**config.mk**
```make
export PLATFORM = ihp-sg13g2
export DESIGN_NAME = icache_direct_flat
export DESIGN_NICKNAME = d
export VERILOG_FILES = /design/src/rtl/icache_direct_if.sv /design/src/rtl/icache_direct.sv /design/src/flat_wrapper.sv
export SDC_FILE = /design/constraint.sdc
export NUM_CORES = 1
export LEC_CHECK = 0
export ABC_AREA = 0
export BUFFER_PORTS_ARGS = -buffer_cell sg13g2_buf_2
export CORE_ASPECT_RATIO = 1.1
export CORE_UTILIZATION = 25
export CTS_CLUSTER_SIZE = 5
export DETAILED_ROUTE_END_ITERATION = 16
export GPL_TIMING_DRIVEN = 0
export PLACE_DENSITY_LB_ADDON = 0.12
export SLEW_MARGIN = 20
export SYNTH_ARGS = -nofsm -noshare
export SYNTH_HDL_FRONTEND = slang
export SYNTH_SLANG_ARGS = --single-unit
```
**constraint.sdc**
```tcl
create_clock -name CLK -period 4.3 [get_ports CLK]
set_input_delay 0.645 -clock CLK [delete_from_list [all_inputs] [get_ports CLK]]
set_output_delay 0.645 -clock CLK [all_outputs]
set_load 0.02 [all_outputs]
```
**src/rtl/icache_direct_if.sv**
```systemverilog
// Bundle of signals between the fetch stage, the instruction cache and the memory controller.
// The slave modport is the cache's view; the master modport is the view of the environment around it.
interface icache_direct_if #(
    parameter int WORD_W = 32
);
    logic              imemREN;
    logic [WORD_W-1:0] imemaddr;
    logic              ihit;
    logic [WORD_W-1:0] imemload;
    logic              iREN;
    logic [WORD_W-1:0] iaddr;
    logic [WORD_W-1:0] iload;
    logic              iwait;
    logic              flush;
    logic [WORD_W-1:0] hit_count;
    logic [WORD_W-1:0] miss_count;

    modport slave (
        input  imemREN, imemaddr, iload, iwait, flush,
        output ihit, imemload, iREN, iaddr, hit_count, miss_count
    );

    modport master (
        output imemREN, imemaddr, iload, iwait, flush,
        input  ihit, imemload, iREN, iaddr, hit_count, miss_count
    );
endinterface

```
**src/rtl/icache_direct.sv**
```systemverilog
// Direct-mapped, one-word-per-frame instruction cache with a zero-latency hit path
// and a blocking miss that fills from memory through an iREN/iwait handshake.
module icache_direct #(
    parameter int SETS   = 16,
    parameter int WORD_W = 32
) (
    input  logic               CLK,
    input  logic               nRST,
    icache_direct_if.slave     bus
);
    localparam int IDX_W = $clog2(SETS);
    localparam int TAG_W = WORD_W - IDX_W - 2;

    typedef enum logic {IDLE, MISS} state_t;

    state_t              state_reg, state_next;
    logic [WORD_W-3:0]   miss_addr_reg, miss_addr_next;
    logic [SETS-1:0]     valid_reg;
    logic [WORD_W-1:0]   hit_count_reg, hit_count_next;
    logic [WORD_W-1:0]   miss_count_reg, miss_count_next;

    // Tag and data are read asynchronously so a hit returns in the request cycle.
    logic [TAG_W-1:0]    tag_mem  [SETS];
    logic [WORD_W-1:0]   data_mem [SETS];

    logic [TAG_W-1:0]    req_tag;
    logic [IDX_W-1:0]    req_idx;
    logic [TAG_W-1:0]    miss_tag;
    logic [IDX_W-1:0]    miss_idx;

    logic                hit;
    logic                fill_en;
    logic [WORD_W-1:0]   hit_data;

    assign req_tag  = bus.imemaddr[WORD_W-1:IDX_W+2];
    assign req_idx  = bus.imemaddr[IDX_W+1:2];
    assign miss_tag = miss_addr_reg[WORD_W-3:IDX_W];
    assign miss_idx = miss_addr_reg[IDX_W-1:0];

    always_comb begin
        state_next      = state_reg;
        miss_addr_next  = miss_addr_reg;
        hit             = 1'b0;
        fill_en         = 1'b0;
        hit_data        = '0;
        hit_count_next  = hit_count_reg;
        miss_count_next = miss_count_reg;
        case (state_reg)
            IDLE: begin
                if (bus.imemREN) begin
                    // A flush in the same cycle suppresses the hit and turns it into a miss.
                    if (valid_reg[req_idx] && (tag_mem[req_idx] == req_tag) && !bus.flush) begin
                        hit      = 1'b1;
                        hit_data = data_mem[req_idx];
                        if (hit_count_reg != '1)
                            hit_count_next = hit_count_reg + WORD_W'(1);
                    end else begin
                        miss_addr_next = {req_tag, req_idx};
                        state_next     = MISS;
                        if (miss_count_reg != '1)
                            miss_count_next = miss_count_reg + WORD_W'(1);
                    end
                end
            end
            MISS: begin
                if (!bus.iwait) begin
                    fill_en    = 1'b1;
                    state_next = IDLE;
                end
            end
            default: state_next = IDLE;
        endcase
    end

    always_ff @(posedge CLK) begin
        if (nRST) begin
            state_reg      <= IDLE;
            miss_addr_reg  <= '0;
            hit_count_reg  <= '0;
            miss_count_reg <= '0;
        end else begin
            state_reg      <= state_next;
            miss_addr_reg  <= miss_addr_next;
            hit_count_reg  <= hit_count_next;
            miss_count_reg <= miss_count_next;
        end
    end

    always_ff @(posedge CLK) begin
        if (fill_en && !nRST) begin
            data_mem[miss_idx] <= bus.iload;
            tag_mem[miss_idx]  <= miss_tag;
        end
    end

    // Flush beats the fill's set-valid, so a frame filled on a flush edge stays invalid.
    generate
        for (genvar gi = 0; gi < SETS; gi++) begin : g_valid
            always_ff @(posedge CLK) begin
                if (nRST || bus.flush)
                    valid_reg[gi] <= 1'b0;
                else if (fill_en && (miss_idx == IDX_W'(gi)))
                    valid_reg[gi] <= 1'b1;
            end
        end
    endgenerate

    assign bus.ihit       = hit && !nRST;
    assign bus.imemload   = (hit && !nRST) ? hit_data : '0;
    assign bus.iREN       = (state_reg == MISS) && !nRST;
    assign bus.iaddr      = ((state_reg == MISS) && !nRST) ? {miss_addr_reg, 2'b00} : '0;
    assign bus.hit_count  = hit_count_reg;
    assign bus.miss_count = miss_count_reg;

endmodule

```
**src/flat_wrapper.sv**
```systemverilog
// flat-port wrapper written by rule: the top's interface ports become plain ports
module icache_direct_flat 
#(
    parameter int SETS   = 16,
    parameter int WORD_W = 32
)
  (CLK, nRST, bus_imemREN, bus_imemaddr, bus_iload, bus_iwait, bus_flush, bus_ihit, bus_imemload, bus_iREN, bus_iaddr, bus_hit_count, bus_miss_count);
  icache_direct_if #(.WORD_W(WORD_W)) bus_i ();
  input  logic CLK;
  input  logic nRST;
  input wire logic [$bits(bus_i.imemREN)-1:0] bus_imemREN;
  input wire logic [$bits(bus_i.imemaddr)-1:0] bus_imemaddr;
  input wire logic [$bits(bus_i.iload)-1:0] bus_iload;
  input wire logic [$bits(bus_i.iwait)-1:0] bus_iwait;
  input wire logic [$bits(bus_i.flush)-1:0] bus_flush;
  output wire logic [$bits(bus_i.ihit)-1:0] bus_ihit;
  output wire logic [$bits(bus_i.imemload)-1:0] bus_imemload;
  output wire logic [$bits(bus_i.iREN)-1:0] bus_iREN;
  output wire logic [$bits(bus_i.iaddr)-1:0] bus_iaddr;
  output wire logic [$bits(bus_i.hit_count)-1:0] bus_hit_count;
  output wire logic [$bits(bus_i.miss_count)-1:0] bus_miss_count;
  assign bus_i.imemREN = bus_imemREN;
  assign bus_i.imemaddr = bus_imemaddr;
  assign bus_i.iload = bus_iload;
  assign bus_i.iwait = bus_iwait;
  assign bus_i.flush = bus_flush;
  assign bus_ihit = bus_i.ihit;
  assign bus_imemload = bus_i.imemload;
  assign bus_iREN = bus_i.iREN;
  assign bus_iaddr = bus_i.iaddr;
  assign bus_hit_count = bus_i.hit_count;
  assign bus_miss_count = bus_i.miss_count;
  icache_direct #(.SETS(SETS), .WORD_W(WORD_W)) u_core (.CLK(CLK), .nRST(nRST), .bus(bus_i));
endmodule
```
After elaboration in Yosys (flattened, before gate mapping). Memory sizes are Yosys's and may differ from the RTL's. Cells that the tools add are included.

Flip-flop bits (word level): 111. RAM bits: 928. Bits of input ports: 69. Output and inout port bits: 130. Logic and storage cells: 91. Memories: 2.

Add/sub/neg operators: 2. Order comparisons: 1. Equal/unequal tests: 18. Mux-type cells: 18. Bitwise gates (word level): 2. Reductions and logical operators: 28.

Memory list: u_core.data_mem (depth 16, width 32, read ports 1, clocked after Yosys merged registers in 0, write ports 1, line icache_direct.sv:24) `logic [WORD_W-1:0] data_mem [SETS];`; u_core.tag_mem (depth 16, width 26, read ports 1, clocked after Yosys merged registers in 0, write ports 1, line icache_direct.sv:23) `logic [TAG_W-1:0] tag_mem [SETS];`.

Operator list (count): $mux W32 (5); $add A32 B1 Y32 const B (2); $ne A32 B32 Y1 const B (2); $eq A4 B4 Y1 const B (8); $eq A26 B26 Y1 (1); $logic_and A1 B1 Y1 (21); $eq A4 B3 Y1 const B (4); $mux W1 (11); $eq A4 B2 Y1 const B (2); $reduce_and A4 Y1 (2); $lt A4 B5 Y1 const B (1); $bmux W1 S4 (1); $eq A4 B1 Y1 const B (1); $logic_not A4 Y1 (1); $reduce_and A3 Y1 (1); $logic_not A1 Y1 (2); $not A1 Y1 (2); $pmux W1 S2 (1); $logic_or A1 B1 Y1 (1).

Depth between registers and ports, before layout. Gate-level depths: netlist of run 1.

Word-level depth: 9. Depth in mapped cells: 15. Depth with buffers taken out: 9.

Worst setup path after synthesis of run 1. OpenSTA, ideal clock, no wires.

Path kind: input to output. Start: input bus_imemaddr[4]. End: output bus_imemload[10]. Arrival time: 2.360 ns. Data required time: 3.655 ns. Slack: 1.295 ns. Cell stages on the path: 15. Buffers on the path: 6. Path through: buf_16 -> buf_16 -> buf_8 -> mux2_1 -> mux4_1 -> xor2_1 -> nor4_1 -> a22oi_1 -> nor4_2 -> nand4_1 -> buf_4 -> nand2b_1 -> buf_4 -> buf_4 -> nor2b_1.

Cells in the longest elaborated chain, start to end: 9. Elaborated cells between the ends (all ways): 15. Those cells by class: eq/ne (1); mux (9); reduce/logical (3); memory (2).

RTL lines: start: declaration (line flat_wrapper.sv:12) `input wire logic [$bits(bus_i.imemaddr)-1:0] bus_imemaddr;`; $mem_v2 Z16 W26 / $bmux W1 S4 (equally long branches); $eq A26 B26 Y1 / $mux W1 (equally long branches) (line icache_direct.sv:52) `if (valid_reg[req_idx] && (tag_mem[req_idx] == req_tag) && !bus.flush) begin`; $logic_and A1 B1 Y1 (2 in a row) (line icache_direct.sv:52); $mux W1 (line icache_direct.sv:52); $mux W1 (line icache_direct.sv:50) `if (bus.imemREN) begin`; $mux W1 (line icache_direct.sv:48) `case (state_reg)`; $logic_and A1 B1 Y1 (line icache_direct.sv:109) `assign bus.imemload = (hit && !nRST) ? hit_data : '0;`; $mux W32 (*) (line icache_direct.sv:109); end: declaration (line flat_wrapper.sv:17) `output wire logic [$bits(bus_i.imemload)-1:0] bus_imemload;`.

Every way passes the cells marked *; elsewhere a longest branch is shown, timed or not. The select of a mux whose other input is x is not followed.

Worst setup path in the final report of run 1.
Start: input bus_imemaddr[4]. End: register u_core.miss_addr_reg[29].

Cells in the longest elaborated chain, start to end: 6. Elaborated cells between the ends (all ways): 8. Those cells by class: eq/ne (1); mux (2); bitwise (1); reduce/logical (3); memory (1).

RTL lines: $mem_v2 Z16 W26 / $bmux W1 S4 (equally long branches); $eq A26 B26 Y1 / $mux W1 (equally long branches) (line icache_direct.sv:52); $logic_and A1 B1 Y1 (*) (2 in a row) (line icache_direct.sv:52); $not A1 Y1 (no line) (*); $reduce_and A3 Y1 (no line) (*); end signal: assignment (line icache_direct.sv:83) `miss_addr_reg <= miss_addr_next;`; end: declaration (line icache_direct.sv:17) `logic [WORD_W-3:0] miss_addr_reg, miss_addr_next;`.

Marked as above. A chain may end at the register's enable or synchronous reset.

==> results of run 1 <==
[final timing paths]
path | start | to | slack (ns) | cells after the start
min | u_core.valid_reg[0] | u_core.valid_reg[0] | 0.28 | 2
max reg2reg | u_core.tag_mem[11][16] | u_core.miss_addr_reg[29] | 0.72 | 20
min reg2reg | u_core.valid_reg[0] | u_core.valid_reg[0] | 0.28 | 2
max | bus_imemaddr[4] | u_core.miss_addr_reg[29] | 0.27 | 23
[stage by stage]
step	setup TNS, ns	setup WS (ns)	instances
floorplan	0	1.30	4403
global placement	-13.59	-0.644	4556
detailed placement	-147.66	-1.79	4837
CTS	0	0.00708	5120
global route	0	0.00342	5128
finish	0	0.272	5129
[where the power goes]
| group | switching [W] | total, W | internal (W) |
|---|---|---|---|
| combinational | 0.000650 | 0.00138 | 0.000733 |
| clock | 0.00390 | 0.0131 | 0.00920 |
| sequential | 0.000139 | 0.0138 | 0.0137 |
[timing repair]
action	CTS	global route
resized for setup	69	28
setup buffers	9	8
setup endpoints to repair	115	28
pin swaps	7	8
[synthesized netlist by cell type, types with 4 or more instances]
cell / n / area (µm²)
nand4_1: 14 / 152
buf_4: 16 / 232
and3_1: 8 / 102
or4_1: 4 / 58.1
dfrbpq_1: 1039 / 50900
a21oi_1: 47 / 426
nor4_2: 8 / 174
buf_16: 16 / 726
nand3b_1: 6 / 76.2
nor3_1: 24 / 218
nor4_1: 10 / 109
nand2_1: 33 / 240
buf_8: 23 / 543
nor2_1: 74 / 537
or2_1: 9 / 81.6
mux2_1: 1098 / 19900
and4_1: 9 / 131
nand2b_1: 5 / 45.4
xnor2_1: 14 / 203
xor2_1: 23 / 334
a22oi_1: 7 / 75.9
nand3_1: 20 / 181
inv_1: 35 / 191
buf_1: 315 / 2290
o21ai_1: 32 / 290
mux4_1: 251 / 9560
nor2b_1: 64 / 581
buf_2: 33 / 299
or3_1: 24 / 305
and2_1: 85 / 771
[layout make-up]
type	instances	share of cell area, %
multi-input combinational	1882	30.5
buffer	403	3.68
inverter	38	0.189
timing repair buffer	451	3.53
clock buffer	273	10.9
clock inverter	1	0.00477
sequential	1039	44.6
antenna	1	0.00477
tie	1041	6.62
[per-layer routing]
layer   part of all wire [%]  up-vias  wire length (µm)  GRT usage (%)
Metal2                    52    14362            132000           18.4
Metal4                  0.75        8              1900         0.0920
Metal5                 0.020        -                50              0
Metal1                     -    15807                 -              -
Metal3                    47      185            118000           13.7
[worst reg2reg max path, stage by stage, from the launching register on]
cell      delay (ns)
dfrbpq_1        0.18
mux2_1          0.12
mux4_1          0.21
xor2_1          0.13
nor4_2          0.33
o21ai_1         0.13
buf_4           0.11
buf_1           0.07
buf_1           0.06
buf_1           0.07
buf_1           0.06
buf_1           0.10
or3_1           0.16
buf_4           0.08
o21ai_1         0.13
buf_8           0.11
buf_1           0.46
buf_16          0.21
buf_1           0.39
mux2_1          0.27
and2_1          0.07
[cell families after synthesis]
| group | share of synthesized area (%) |
|---|---|
| muxes | 32.8 |
| DFF | 56.6 |
| buffers and inverters | 4.78 |
| and+or+nand+nor | 4.30 |
| AOI/OAI and AO/OA | 0.962 |
| xor gates and xnor gates | 0.597 |
| other | 0.0161 |
==> reports/summary.txt, run 1 <==
Largest net degree at the start of global routing: 17
CTS Buffer Depth: 4
Max-Cap Viols: 0
H-tree levels: 5
Top Family by Delay on Critical Path: buffers and inverters
Hold_ws: 0.280 ns
Worst-path clk slew: 0.02 ns
Post-Syn Instances: 3,364
CP cell instances: buf_16, buf_8, buf_2, mux2_1, mux4_1, xor2_1, nor4_2, o21ai_1, buf_4, buf_1, buf_1, buf_1, buf_1, buf_1, or3_1, buf_4, o21ai_1, buf_8, buf_1, buf_16, buf_1, mux2_1, and2_1
Peak VDD IR: 0.00384 V
Most flops, register: u_core.data_mem
Max-fanout violation count: 1
Clock Skew: 0.0229 ns
Largest regs: u_core.data_mem: 512 flops, u_core.tag_mem: 416 flops
FP Rows: 166
Count of different cell masters after synthesis: 38
Share of cells above drive strength 1: 11.4%
Mapped cell area: 90,000 µm²
CP most frequent cell: buf_1
Crit path max fanout: 8
Crit Path Category: in -> reg
Fill count: 22,591
IO Port Bufs: 153
Failing checks: fanout limit
Total CTS buffers: 257
Routed wire length: 252,000 µm
Post-Layout Inst Area: 114,000 µm²
Finished Core Util: 31.8%
Drc violations: 0
CTS Root Buffer Type: buf_16
Die height: 664 µm
Die X-Extent: 607 µm
Ys flop type: dfrbpq_1
Sink Count: 1,039
Flip-flop count of the largest register after layout: 512
P_leak: 16,100 nW
Worst hold path class: reg -> reg
Sequential share of the synthesized area: 56.6%
CTS tree: built
Global-route wire length before repair: 338,000 µm
WL/cell: 49.1 µm
# IOs: 199
CP peak stage delay: 0.46 ns
Vias in the first global route: 33,326
Critical path launch point type: input pin
Final min period: 4.03 ns
Worst path buffer plus inverter count: 14
Num tapcells: 0
Placer Congestion: 0.457
Core footprint: 359,000 µm²
Final Max Tran Viols: 0
Total GRT Usage: 7.96%
Via count: 30,362
Critical Path AT: 4.35 ns
Synthesized flop and latch total: 1,039
Synthesis-to-layout area growth: 26.8%
Initial antenna violation count: 11
Worst slew pin tran: 0.727 ns
Fmax: 248 MHz
Via density: 5.92
Detail Route Antenna Nets: 0
Critical path's slowest cell: buf_1
Critical Path End Type: flip-flop
PwrDens: 248 nW/µm²
Clock Latency Late Sink: 0.46 ns
Post-CTS Hold Buffers: 0
Final period util: 93.7%
# nets final: 5,182
DR pass1 iterations: 4
WP data required: 4.63 ns
Most frequent cells in the layout: 1,098 x mux2_1, 1,039 x dfrbpq_1, 1,039 x tiehi, 571 x buf_1, 296 x buf_16
Register Area: 50,900 µm²
DP Area: 101,000 µm²
Tot Pwr: 0.0283 W
Setup violators final: 0
Starting Density: 25.1%
Die area: 403,000 µm²
Outcome: finished with violations
Commonest non-fill, non-tap cell in the layout: mux2_1
Overflow after GRT: 0
Max-slew headroom: 71.0%
DP Wirelength: 188,000 µm
Ys Warns: 1
Final Hold Viols: 0
First DRT Iteration DRCs: 1,271
Syn_area_per_cell: 26.7 µm²
Unrepaired setup endpoints after global routing: false
Multi-input gate area: 34,800 µm²
Note: power is estimated with default switching activity, not from simulation.
==> inputs of run 2 (changes only) <==
--- a/config.mk
+++ b/config.mk
@@ -8,7 +8,7 @@
 export ABC_AREA = 0
 export BUFFER_PORTS_ARGS = -buffer_cell sg13g2_buf_2
 export CORE_ASPECT_RATIO = 1.1
-export CORE_UTILIZATION = 25
+export CORE_UTILIZATION = 48
 export CTS_CLUSTER_SIZE = 5
 export DETAILED_ROUTE_END_ITERATION = 16
 export GPL_TIMING_DRIVEN = 0
==> reports/summary.txt, run 2 (same netlist as run 1, synthesis figures left out) <==
Crit Path Category: in -> out
Flip-flop count of the largest register after layout: 512
Max-fanout violation count: 1
Critical Path End Type: primary output
Post-CTS Hold Buffers: 0
Die X-Extent: 448 µm
Starting Density: 48.5%
P_leak: 5400 nW
Largest net degree at the start of global routing: 17
Failing checks: fanout limit
# IOs: 199
Final period util: 95.0%
Max-Cap Viols: 0
Num tapcells: 0
IO Port Bufs: 153
Final Max Tran Viols: 0
Die area: 219,000 µm²
Crit path max fanout: 8
Clock power frac: 45.9%
Total GRT Usage: 12.3%
Clock Latency Late Sink: 0.43 ns
Seq pwr share: 49.3%
Final Hold Viols: 0
WP data required: 3.65 ns
Most frequent cells in the layout: 1,098 x mux2_1, 1,039 x dfrbpq_1, 1,039 x tiehi, 573 x buf_1, 289 x buf_16
Largest regs: u_core.data_mem: 512 flops, u_core.tag_mem: 416 flops
Antenna Cells: 0
Most flops, register: u_core.data_mem
FP Rows: 119
Core footprint: 185,000 µm²
PwrDens: 247 nW/µm²
Critical path launch point type: input pin
Detail Route Antenna Nets: 0
Sink Count: 1,039
Via count: 31,028
Synthesis-to-layout area growth: 26.3%
Placer Congestion: 0.474
CP cell instances: buf_16, buf_16, buf_4, buf_8, buf_4, mux4_1, mux4_1, xnor2_1, nand3_1, buf_4, nor4_2, nand4_1, buf_4, nand2b_1, buf_8, buf_4, buf_4, nor2b_1, buf_2
Critical path's slowest cell: xnor2_1
Critical Path AT: 3.44 ns
Commonest non-fill, non-tap cell in the layout: mux2_1
Via density: 6.06
Crit path launch: bus_imemaddr[4]
Drc violations: 0
Switching Share: 15.8%
CTS tree: built
CTS Root Buffer Type: buf_16
Hold_ws: 0.283 ns
Die height: 489 µm
Int Pwr: 0.0236 W
Global-route wire length before repair: 295,000 µm
Worst Hold Launch: u_core.valid_reg[2]
Fmax: 245 MHz
Worst slew pin tran: 0.714 ns
Sw power: 0.00443 W
First DRT Iteration DRCs: 1,629
Unrepaired setup endpoints after global routing: false
Final setup TNS: 0 ns
Clock Skew: 0.0116 ns
Initial antenna violation count: 4
Combinational share of power: 4.8%
H-tree levels: 5
Worst r2r src: u_core.tag_mem[5][22]
Outcome: finished with violations
Top Family by Delay on Critical Path: buffers and inverters
CP peak stage delay: 0.35 ns
Routed wire length: 212,000 µm
Share of cells above drive strength 1: 11.2%
Max-slew headroom: 71.5%
Worst path buffer plus inverter count: 11
DP Wirelength: 158,000 µm
WL/cell: 41.3 µm
Peak VDD IR: 0.00332 V
Worst-path clk slew: 0.02 ns
Worst hold path class: reg -> reg
CP most frequent cell: buf_4
# nets final: 5,173
Total CTS buffers: 257
Setup violators final: 0
DR pass1 iterations: 4
Vias in the first global route: 32,716
Final min period: 4.09 ns
Fill count: 8,523
CTS Buffer Depth: 4
Overflow after GRT: 0
==> run 2: changes by cell type in the layout (fill, tap and decap cells not counted), sizes merged <==
cell,change
antennanp,-1
buf,-9
==> run 2: repair_timing <==
item	4_1_cts	5_1_grt
gates resized for setup	40	11
endpoints found under the setup margin	111	26
setup buffers	7	1
pin swaps	7	3
==> run 2: final cells by class <==
cell class | count | area, µm² | area share [%]
Buffer | 403 | 4100 | 3.60
Clock buffer | 273 | 12400 | 10.9
Sequential cell | 1039 | 50900 | 44.8
Inverter | 38 | 212 | 0.187
Tie cell | 1041 | 7560 | 6.65
Clock inverter | 1 | 5.44 | 0.00479
Timing Repair Buffer | 442 | 3680 | 3.24
Multi-Input combinational cell | 1882 | 34800 | 30.6
==> run 2: worst reg2reg max path, stage delays in order, from the launching register on <==
cell and delay (ns):
dfrbpq_1 0.18, mux2_1 0.12, mux4_1 0.21, xor2_1 0.12, nor4_2 0.33, a22oi_1 0.16, buf_4 0.12, buf_1 0.09
or3_1 0.16, buf_4 0.08, o21ai_1 0.13, buf_8 0.11, buf_1 0.41, buf_16 0.19, buf_1 0.35, mux2_1 0.25
and2_1 0.07
==> run 2: path summary, 6_finish.rpt <==
| check | to | slack [ns] | cells past startpoint |
|---|---|---|---|
| worst min-delay path | u_core.valid_reg[2] | 0.28 | 2 |
| worst min register to register | u_core.valid_reg[2] | 0.28 | 2 |
| worst max register to register | u_core.miss_addr_reg[28] | 1.10 | 16 |
| worst max-delay path | bus_imemload[5] | 0.21 | 19 |
==> run 2: through the flow <==
step / worst slack [ns] / cells / area (µm²) / util, % / total power, W
4_1_cts: 0.00843 / 5118 / 114000 / 61.2 / 0.0281
3_5_place_dp: -1.38 / 4837 / 101000 / 54.4 / 0.0153
5_1_grt: 0.0393 / 5119 / 114000 / 61.3 / 0.0286
3_3_place_gp: -0.205 / 4556 / 98900 / 53.3 / 0.0152
6_report: 0.213 / 5119 / 114000 / 61.3 / 0.0281
2_1_floorplan: 1.30 / 4403 / 97500 / - / 0.0149
==> run 2: power by group through the flow <==
stage,registers (W),logic (W),clock network [W]
global placement,0.0139,0.00124,0
CTS,0.0138,0.00133,0.0129
floorplan,0.0139,0.000977,0
detailed placement,0.0139,0.00131,0
global route,0.0139,0.00144,0.0133
finish,0.0138,0.00134,0.0129
==> run 2: per-layer routing <==
| layer | part of all wire (%) | up-vias | wire length (µm) | GRT usage (%) |
|---|---|---|---|---|
| Metal5 | 0.20 | - | 428 | 0.0724 |
| Metal4 | 2.4 | 18 | 4980 | 0.337 |
| Metal3 | 44 | 491 | 92500 | 19.5 |
| Metal2 | 54 | 14760 | 114000 | 30.5 |
| Metal1 | - | 15759 | - | - |
==> inputs of run 3 (changes only) <==
--- a/config.mk
+++ b/config.mk
@@ -12,6 +12,7 @@
 export CTS_CLUSTER_SIZE = 5
 export DETAILED_ROUTE_END_ITERATION = 16
 export GPL_TIMING_DRIVEN = 0
+export MAX_ROUTING_LAYER = Metal4
 export PLACE_DENSITY_LB_ADDON = 0.12
 export SLEW_MARGIN = 20
 export SYNTH_ARGS = -nofsm -noshare
==> reports/summary.txt, run 3 (same netlist as run 1, synthesis figures left out) <==
Num tapcells: 0
Detail Route Antenna Nets: 0
Sw power: 0.00443 W
Tot Pwr: 0.0281 W
Final setup TNS: 0 ns
H-tree levels: 5
Most flops, register: u_core.data_mem
Seq pwr share: 49.4%
Critical Path End Type: primary output
Unrepaired setup endpoints after global routing: false
CTS Root Buffer Type: buf_16
Final period util: 95.2%
Worst-path clk slew: 0.02 ns
Total CTS buffers: 257
CTS tree: built
Hold_ws: 0.282 ns
Die X-Extent: 448 µm
WP data required: 3.65 ns
PwrDens: 247 nW/µm²
IO Port Bufs: 153
Largest regs: u_core.data_mem: 512 flops, u_core.tag_mem: 416 flops
# IOs: 199
P_leak: 5400 nW
DP Wirelength: 158,000 µm
Int Pwr: 0.0236 W
First DRT Iteration DRCs: 1,599
Core footprint: 185,000 µm²
Clock Skew: 0.0115 ns
Vias in the first global route: 32,960
Final Hold Viols: 0
Total GRT Usage: 17.0%
Placer Congestion: 0.585
Crit path launch: bus_imemaddr[4]
Worst hold path class: reg -> reg
FP Rows: 119
Drc violations: 0
Synthesis-to-layout area growth: 26.3%
Failing checks: fanout limit
Max-Cap Viols: 0
Outcome: finished with violations
Worst slew pin tran: 0.684 ns
Clock power frac: 45.9%
Clock Latency Late Sink: 0.43 ns
Final min period: 4.09 ns
Worst Hold Launch: u_core.valid_reg[12]
Via count: 30,954
Starting Density: 48.5%
Max-fanout violation count: 1
Crit Path Category: in -> out
Commonest non-fill, non-tap cell in the layout: mux2_1
CTS Buffer Depth: 4
Fill count: 8,521
Max-slew headroom: 72.7%
Switching Share: 15.8%
Setup violators final: 0
Combinational share of power: 4.8%
Sink Count: 1,039
WL/cell: 41.4 µm
DP Area: 101,000 µm²
Final Max Tran Viols: 0
Antenna Cells: 0
DR pass1 iterations: 4
Post-Layout Inst Area: 114,000 µm²
Crit path max fanout: 8
Initial antenna violation count: 2
Overflow after GRT: 0
Routed wire length: 212,000 µm
Via density: 6.05
Critical path launch point type: input pin
Global-route wire length before repair: 296,000 µm
Most frequent cells in the layout: 1,098 x mux2_1, 1,039 x dfrbpq_1, 1,039 x tiehi, 572 x buf_1, 289 x buf_16
Peak VDD IR: 0.00332 V
Largest net degree at the start of global routing: 17
Critical Path AT: 3.45 ns
Flip-flop count of the largest register after layout: 512
Die area: 219,000 µm²
Worst r2r src: u_core.tag_mem[13][24]
Share of cells above drive strength 1: 11.2%
# nets final: 5,173
Die height: 489 µm
Fmax: 244 MHz
==> run 3: changes by cell type in the layout (fill, tap and decap cells not counted) <==
cell	delta
buf_1	-1
buf_4	+1
==> run 3: area by class of cell <==
cell class | count | area [µm²] | area share [%]
Buffer | 403 | 4100 | 3.60
Clock buffer | 273 | 12400 | 10.9
Clock inverter | 1 | 5.44 | 0.00479
Inverter | 38 | 212 | 0.187
Multi-Input combinational cell | 1882 | 34800 | 30.6
Sequential cell | 1039 | 50900 | 44.8
Tie cell | 1041 | 7560 | 6.65
Timing Repair Buffer | 442 | 3680 | 3.24
==> run 3: layer usage <==
layer	routed length, µm	global-route usage, %	part of all wire, %	up-vias
Metal1	-	-	-	15752
Metal2	114000	30.6	54	14705
Metal3	92600	19.5	44	497
Metal4	5110	0.335	2.4	0
Metal5	0	-	0	-
==> run 3: final timing paths <==
| check | to | slack, ns | depth (start not counted) |
|---|---|---|---|
| worst max-delay path | bus_imemload[5] | 0.21 | 19 |
| worst min-delay path | u_core.valid_reg[12] | 0.28 | 2 |
| worst max register to register | u_core.miss_addr_reg[28] | 1.08 | 16 |
| worst min register to register | u_core.valid_reg[12] | 0.28 | 2 |
==> run 3: repair_timing <==
action / 4_1_cts / 5_1_grt
pin swaps: 7 / 5
hold buffers: 0 / 0
setup endpoints to repair: 111 / 26
resized for setup: 40 / 13
setup buffers: 7 / 1
==> run 3: critical path, cell delays in order <==
cell and delay, ns:
buf_16 0.07, buf_16 0.07, buf_4 0.15, buf_8 0.12
buf_4 0.19, mux4_1 0.27, mux4_1 0.20, xnor2_1 0.34
nand3_1 0.15, buf_4 0.12, nor4_2 0.09, nand4_1 0.14
buf_4 0.11, nand2b_1 0.10, buf_8 0.14, buf_4 0.11
buf_4 0.13, nor2b_1 0.12, buf_2 0.14
==> run 3: power groups by stage <==
stage               Sequential (W)  Combinational [W]  Clock (W)
floorplan                   0.0139           0.000977          0
global placement            0.0139            0.00124          0
detailed placement          0.0139            0.00131          0
CTS                         0.0138            0.00133     0.0129
global route                0.0139            0.00144     0.0133
finish                      0.0138            0.00134     0.0129
==> run 3: stage by stage <==
step / instances / utilization, % / setup slack, ns
global route: 5119 / 61.3 / 0.0331
CTS: 5118 / 61.2 / 0.00843
detailed placement: 4837 / 54.4 / -1.38
floorplan: 4403 / - / 1.30
global placement: 4556 / 53.3 / -0.205
finish: 5119 / 61.3 / 0.208
